==> src/rtl/mio_bus_ctrl_if.sv <==
// CPU-side memory/IO bus between the multi-cycle control unit and mio_bus_ctrl.
//   mem_r / mem_w / cpu_mio : request strobes (MemRead, MemWrite, CPU_MIO)
//   addr / wdata            : byte address and write data
//   rdata / mio_ready       : registered read data and one-cycle completion pulse
// Modports: master = CPU control unit, slave = bus controller.
interface mio_bus_ctrl_if;
    logic        mem_r;
    logic        mem_w;
    logic        cpu_mio;
    logic [31:0] addr;
    logic [31:0] wdata;
    logic [31:0] rdata;
    logic        mio_ready;

    modport master (
        output mem_r, mem_w, cpu_mio, addr, wdata,
        input  rdata, mio_ready
    );

    modport slave (
        input  mem_r, mem_w, cpu_mio, addr, wdata,
        output rdata, mio_ready
    );
endinterface

==> src/rtl/mio_bus_ctrl.sv <==
// Memory/IO bus controller: decodes CPU bus requests by addr[31:28] and runs
// RAM (with RAM_WAIT wait states), GPIO and polled-device accesses, returning
// registered read data with a one-cycle mio_ready pulse.
//   clk, reset      : clock (rising edge), asynchronous active-high reset
//   bus (slave)     : CPU request/response (mio_bus_ctrl_if)
//   ram_*           : synchronous RAM port (word address, write data/strobe, read data)
//   gpio_out/in     : GPIO output register and input pins
//   dev_valid/data  : polled input device status and data byte; dev_ack pops it
//   bus_err         : sticky unmapped-access flag
// Optional feature macro: MIO_BUSERR_EN (unmapped reads return 0xDEADBEEF and
// set bus_err); when undefined unmapped reads return 0 and bus_err stays 0.
module mio_bus_ctrl #(
    parameter int unsigned RAM_WAIT = 2
) (
    input  logic                 clk,
    input  logic                 reset,
    mio_bus_ctrl_if.slave        bus,
    output logic [9:0]           ram_addr,
    output logic [31:0]          ram_wdata,
    output logic                 ram_we,
    input  logic [31:0]          ram_rdata,
    output logic [31:0]          gpio_out,
    input  logic [31:0]          gpio_in,
    input  logic                 dev_valid,
    input  logic [7:0]           dev_data,
    output logic                 dev_ack,
    output logic                 bus_err
);

    localparam int unsigned CNT_W = 4;
    localparam logic [3:0]  REGION_RAM  = 4'h0;
    localparam logic [3:0]  REGION_GPIO = 4'hE;
    localparam logic [3:0]  REGION_DEV  = 4'hF;

`ifdef MIO_BUSERR_EN
    localparam logic [31:0] UNMAPPED_RDATA = 32'hDEAD_BEEF;
`else
    localparam logic [31:0] UNMAPPED_RDATA = 32'h0000_0000;
`endif

    typedef enum logic [1:0] {
        S_IDLE,
        S_WAIT,
        S_RESP
    } state_t;

    state_t           state;
    logic [CNT_W-1:0] wait_cnt;
    logic             wr_pend;

    logic             req_valid;
    logic             req_write;
    logic [3:0]       region;
    logic             unused_addr_bits;

    // Both strobes set means write.
    assign req_valid = bus.cpu_mio & (bus.mem_r | bus.mem_w);
    assign req_write = bus.mem_w;
    assign region    = bus.addr[31:28];

    // Address bits not used by any decoded target.
    assign unused_addr_bits = ^{bus.addr[27:12], bus.addr[1:0]};

    // Access sequencer; every output is a register updated here.
    always_ff @(posedge clk or posedge reset) begin
        if (reset) begin
            state         <= S_IDLE;
            wait_cnt      <= '0;
            wr_pend       <= 1'b0;
            bus.rdata     <= '0;
            bus.mio_ready <= 1'b0;
            ram_addr      <= '0;
            ram_wdata     <= '0;
            ram_we        <= 1'b0;
            gpio_out      <= '0;
            dev_ack       <= 1'b0;
            bus_err       <= 1'b0;
        end else begin
            // Strobes and the completion pulse last one cycle by default.
            ram_we        <= 1'b0;
            dev_ack       <= 1'b0;
            bus.mio_ready <= 1'b0;

            unique case (state)
                S_IDLE: begin
                    if (req_valid) begin
                        if (region == REGION_RAM) begin
                            ram_addr  <= bus.addr[11:2];
                            ram_wdata <= bus.wdata;
                            ram_we    <= req_write;
                            wr_pend   <= req_write;
                            wait_cnt  <= CNT_W'(RAM_WAIT);
                            state     <= S_WAIT;
                        end else begin
                            bus.mio_ready <= 1'b1;
                            state         <= S_RESP;
                            case (region)
                                REGION_GPIO: begin
                                    if (req_write) begin
                                        gpio_out <= bus.wdata;
                                    end else begin
                                        bus.rdata <= gpio_in;
                                    end
                                end
                                REGION_DEV: begin
                                    // Writes to STATUS/DATA complete but change nothing.
                                    if (!req_write) begin
                                        if (!bus.addr[2]) begin
                                            bus.rdata <= {31'b0, dev_valid};
                                        end else begin
                                            bus.rdata <= {24'b0, dev_data};
                                            dev_ack   <= 1'b1;
                                        end
                                    end
                                end
                                default: begin
                                    if (!req_write) begin
                                        bus.rdata <= UNMAPPED_RDATA;
                                    end
`ifdef MIO_BUSERR_EN
                                    bus_err <= 1'b1;
`endif
                                end
                            endcase
                        end
                    end
                end

                // Request inputs are not looked at while waiting on the RAM.
                S_WAIT: begin
                    if (wait_cnt == CNT_W'(1)) begin
                        bus.mio_ready <= 1'b1;
                        state         <= S_RESP;
                        if (!wr_pend) begin
                            bus.rdata <= ram_rdata;
                        end
                    end else begin
                        wait_cnt <= wait_cnt - CNT_W'(1);
                    end
                end

                // A request still held here is ignored; IDLE re-samples it next cycle.
                S_RESP: begin
                    state <= S_IDLE;
                end

                default: begin
                    state <= S_IDLE;
                end
            endcase
        end
    end

endmodule

==> src/flat_wrapper.sv <==
// flat-port wrapper written by rule: the top's interface ports become plain ports
module mio_bus_ctrl_flat 
#(
    parameter int unsigned RAM_WAIT = 2
)
  (clk, reset, ram_addr, ram_wdata, ram_we, ram_rdata, gpio_out, gpio_in, dev_valid, dev_data, dev_ack, bus_err, bus_mem_r, bus_mem_w, bus_cpu_mio, bus_addr, bus_wdata, bus_rdata, bus_mio_ready);
  mio_bus_ctrl_if bus_i ();
  input  logic clk;
  input  logic reset;
  output logic [9:0] ram_addr;
  output logic [31:0] ram_wdata;
  output logic ram_we;
  input  logic [31:0] ram_rdata;
  output logic [31:0] gpio_out;
  input  logic [31:0] gpio_in;
  input  logic dev_valid;
  input  logic [7:0] dev_data;
  output logic dev_ack;
  output logic bus_err;
  input wire logic [$bits(bus_i.mem_r)-1:0] bus_mem_r;
  input wire logic [$bits(bus_i.mem_w)-1:0] bus_mem_w;
  input wire logic [$bits(bus_i.cpu_mio)-1:0] bus_cpu_mio;
  input wire logic [$bits(bus_i.addr)-1:0] bus_addr;
  input wire logic [$bits(bus_i.wdata)-1:0] bus_wdata;
  output wire logic [$bits(bus_i.rdata)-1:0] bus_rdata;
  output wire logic [$bits(bus_i.mio_ready)-1:0] bus_mio_ready;
  assign bus_i.mem_r = bus_mem_r;
  assign bus_i.mem_w = bus_mem_w;
  assign bus_i.cpu_mio = bus_cpu_mio;
  assign bus_i.addr = bus_addr;
  assign bus_i.wdata = bus_wdata;
  assign bus_rdata = bus_i.rdata;
  assign bus_mio_ready = bus_i.mio_ready;
  mio_bus_ctrl #(.RAM_WAIT(RAM_WAIT)) u_core (.clk(clk), .reset(reset), .bus(bus_i), .ram_addr(ram_addr), .ram_wdata(ram_wdata), .ram_we(ram_we), .ram_rdata(ram_rdata), .gpio_out(gpio_out), .gpio_in(gpio_in), .dev_valid(dev_valid), .dev_data(dev_data), .dev_ack(dev_ack), .bus_err(bus_err));
endmodule
==> config.mk <==
export PLATFORM = ihp-sg13g2
export DESIGN_NAME = mio_bus_ctrl_flat
export DESIGN_NICKNAME = d
export VERILOG_FILES = /design/src/rtl/mio_bus_ctrl_if.sv /design/src/rtl/mio_bus_ctrl.sv /design/src/flat_wrapper.sv
export SDC_FILE = /design/constraint.sdc
export NUM_CORES = 1
export LEC_CHECK = 0
export ABC_AREA = 1
export BUFFER_PORTS_ARGS = -buffer_cell sg13g2_buf_1
export CAP_MARGIN = 5
export CORE_ASPECT_RATIO = 1.2
export CORE_UTILIZATION = 25
export DETAILED_ROUTE_END_ITERATION = 10
export PLACE_DENSITY = 0.49
export SLEW_MARGIN = 30
export SYNTH_ARGS = -nofsm -noshare
export SYNTH_HDL_FRONTEND = slang
export SYNTH_SLANG_ARGS = --single-unit
==> constraint.sdc <==
create_clock -name clk -period 2.8 [get_ports clk]
set_input_delay 0.56 -clock clk [delete_from_list [all_inputs] [get_ports clk]]
set_output_delay 0.56 -clock clk [all_outputs]
set_load 0.02 [all_outputs]
==> run metrics <==
register bit total from synthesis=116; cts hold-fix bufs=0; Final ANT Viol Nets=0; status=finished, violations left; R2R Path Start=u_core.state[0]; Layout area overhead=30.5%; placed cell areas=11400 µm²; r2r worst-path depth=6; HP Class=reg -> reg; syn avg cell area=17.8 µm²; Reg clk slew, reported paths=0.02 ns; worst slew pin tran=0.308 ns; final hold vios=0; Largest stage delay, worst path=0.29 ns; CP Max Fanout=8; Clock Tree Buf Depth=3; Post-Syn Instances=556; worst vdd ir=5.08 mV; Initial Util=0.254; Seq pwr share=0.474; register area share after synthesis=0.573; fill cell count=2592; gr usage total=0.0585; DR vias/cell=5.24; violated checks=max-fanout violations; internal power=4620 µW; Cell Pwr Density=454 nW/µm²; Critical-path top delay cell=nor2_2; number of cells on the worst hold path=2; share of cells above drive strength 1=0.107; r2r setup slk=1.40 ns; largest family of logic cells by synthesized area=simple AND/OR/NAND/NOR gates; Achievable Freq=592 MHz; cell breakdown of the critical path=buf_1, nand3_1, nor2_2, nand2_2, buf_1, buf_1, o21ai_1; crit path launch type=input pin; setup_tns=0 ns; critical path class=in -> reg; worst skew pair latency=0.37 ns; Clock Skew=0.00651 ns; Worst Setup End Kind=flip-flop; switching share of power=0.212; Leak=1.70 µW; CTS tree=built; post-detail-place hpwl=19.4 mm; clk sinks=116; post-cts sizing count=0; fin. max-slew vios=0; Tcrit/Tclk final=0.604; post-synthesis mux area share=0.0183; xor and xnor area share after synthesis=0.00146; fin nets=1014; Port Buffers=232; DRC Markers=0; RSZ-0062 raised after global routing=no; required time of the worst setup path=3.03 ns; Die W=217 µm; DRT Pass-1 Iters=4; Critical Path Start=bus_addr[30]; Num CTS Buffers=49; Finish-stage setup viols=0; Tmin final=1.69 ns; slew margin rel.=0.877; Simple-Gate Fraction of Synth Area=0.176; Core Box Area=39100 µm²; Syn Nets=698; Unique masters post-synth=27; CTS root buffer=buf_8; grt total ovfl=0; Clock power frac=0.406; Post-Syn Area=9920 µm²; max-fanout violation count=1; tap cells=0; global-route wire length before repair=36.4 mm; Switching Power=1240 µW; Worst setup endpoint=u_core.gpio_out[2]; Row Count=57; most frequent CP cell=buf_1; Die Ht=253 µm; reg2reg end=u_core.ram_wdata[4]; Die ar.=54900 µm²; Arrival @ worst endpoint=1.92 ns; initial DRC count=155; antenna cells=0; htree depth=5; Routed WL=23.9 mm; io pins=252; combinational fraction of design power=0.120; vias=4621; average wire per standard cell=27.2 µm; vias in the first global route=5132; largest net degree at the start of global routing=17; initial antenna violation count=0; Routability Congestion=0.586; Final Cell Area=12900 µm²; Post-CTS Setup Inserts=0; synth warn=1; compound-cell area share of the yosys netlist=0.126; max-cap viol count=0
[power by group through the flow]
stage / Clock, µW / Combinational [µW] / Sequential (µW)
floorplan: 0 / 297 / 2940
global placement: 0 / 714 / 2800
detailed placement: 0 / 721 / 2800
CTS: 2420 / 720 / 2790
global route: 2520 / 781 / 2810
finish: 2380 / 706 / 2780
[metal layers]
metal / up-vias / global-route usage / wire [µm]
Metal5: - / 0 / 0
Metal4: 0 / 0 / 47
Metal3: 8 / 0.106 / 12300
Metal2: 2070 / 0.130 / 11600
Metal1: 2543 / - / -
[area by class of cell]
class / instances / area (µm²) / share of cell area
Inverter: 55 / 308 / 0.0238
Timing Repair Buffer: 300 / 2180 / 0.168
Sequential cell: 116 / 5680 / 0.439
Multi-Input combinational cell: 349 / 3200 / 0.247
Clock buffer: 49 / 1500 / 0.116
Clock inverter: 12 / 65.3 / 0.00505
Tie cell: 1 / 7.26 / 0.000561
[cell families after synthesis]
family | Yosys count
compound gates | 132
other cells | 1
xor+xnor | 1
buf+inv | 90
simple gates | 206
flops | 116
mux | 10
[state kept, by name, indices dropped and copies added (netlist names)]
| register | cells |
|---|---|
| u_core.gpio_out | 32 |
| u_core.ram_we | 1 |
| u_core.ram_addr | 10 |
| u_core.bus.mio_ready | 1 |
| u_core.bus.rdata | 32 |
| u_core.state | 2 |
| u_core.dev_ack | 1 |
| u_core.ram_wdata | 32 |
| u_core.wr_pend | 1 |
| u_core.wait_cnt | 4 |
[cells in the mapped netlist]
cell,instances,share of area
nor3_1,7,0.0064
nor2_2,6,0.0066
o21ai_1,98,0.090
a22oi_1,24,0.026
mux2_1,10,0.018
a21o_1,2,0.0026
inv_4,1,0.0011
a21oi_2,1,0.0015
nor2b_1,31,0.028
buf_16,7,0.032
inv_2,2,0.0015
xnor2_1,1,0.0015
nand2b_1,1,0.00091
nand2_1,100,0.073
nor3_2,1,0.0016
buf_2,5,0.0046
buf_1,8,0.0059
nand3_1,12,0.011
dfrbpq_1,116,0.57
tielo,1,0.00073
buf_8,9,0.021
nand2_2,34,0.037
inv_1,52,0.029
buf_4,6,0.0088
nand3b_1,1,0.0013
a21oi_1,7,0.0064
nor2_1,13,0.0095
[cells in the final DEF (no fill, tap or decap), types with 2 or more instances in the layout]
master,netlist,layout
inv_1,52,64
nand2_1,100,100
nor2_2,6,6
buf_1,8,300
buf_16,7,16
buf_8,9,33
nor2b_1,31,31
mux2_1,10,10
dfrbpq_1,116,116
nand2_2,34,34
o21ai_1,98,98
nor3_1,7,7
nor2_1,13,13
a22oi_1,24,24
inv_2,2,2
a21oi_1,7,7
a21o_1,2,2
nand3_1,12,12
[worst min-delay path by stage]
stage,startpoint,end,slack [ns]
6_report,u_core.bus.rdata[10],u_core.bus.rdata[10],0.29
5_1_grt,u_core.ram_wdata[15],u_core.ram_wdata[15],0.30
2_1_floorplan,u_core.wr_pend,u_core.wr_pend,0.29
3_5_place_dp,u_core.bus.rdata[22],u_core.bus.rdata[22],0.28
4_1_cts,u_core.ram_wdata[19],u_core.ram_wdata[19],0.29
3_3_place_gp,u_core.ram_wdata[3],u_core.ram_wdata[3],0.28
[critical path: cells and delay by family]
kind / cells / cell delay, ns
and+or+nand+nor: 3 / 0.78
buffers and inverters: 3 / 0.45
AOI/OAI and AO/OA: 1 / 0.12
[through the flow]
stage	hold WS (ns)	utilization	setup slack [ns]	std cells	total power [µW]
detailed placement	0.280	0.291	0.661	821	3520
finish	0.285	0.331	1.11	882	5870
global placement	0.278	0.291	0.697	821	3510
CTS	0.289	0.331	1.05	882	5930
global route	0.297	0.331	0.909	882	6110
floorplan	0.291	-	0.0434	556	3240
Note: power is estimated with default switching activity, not from simulation.
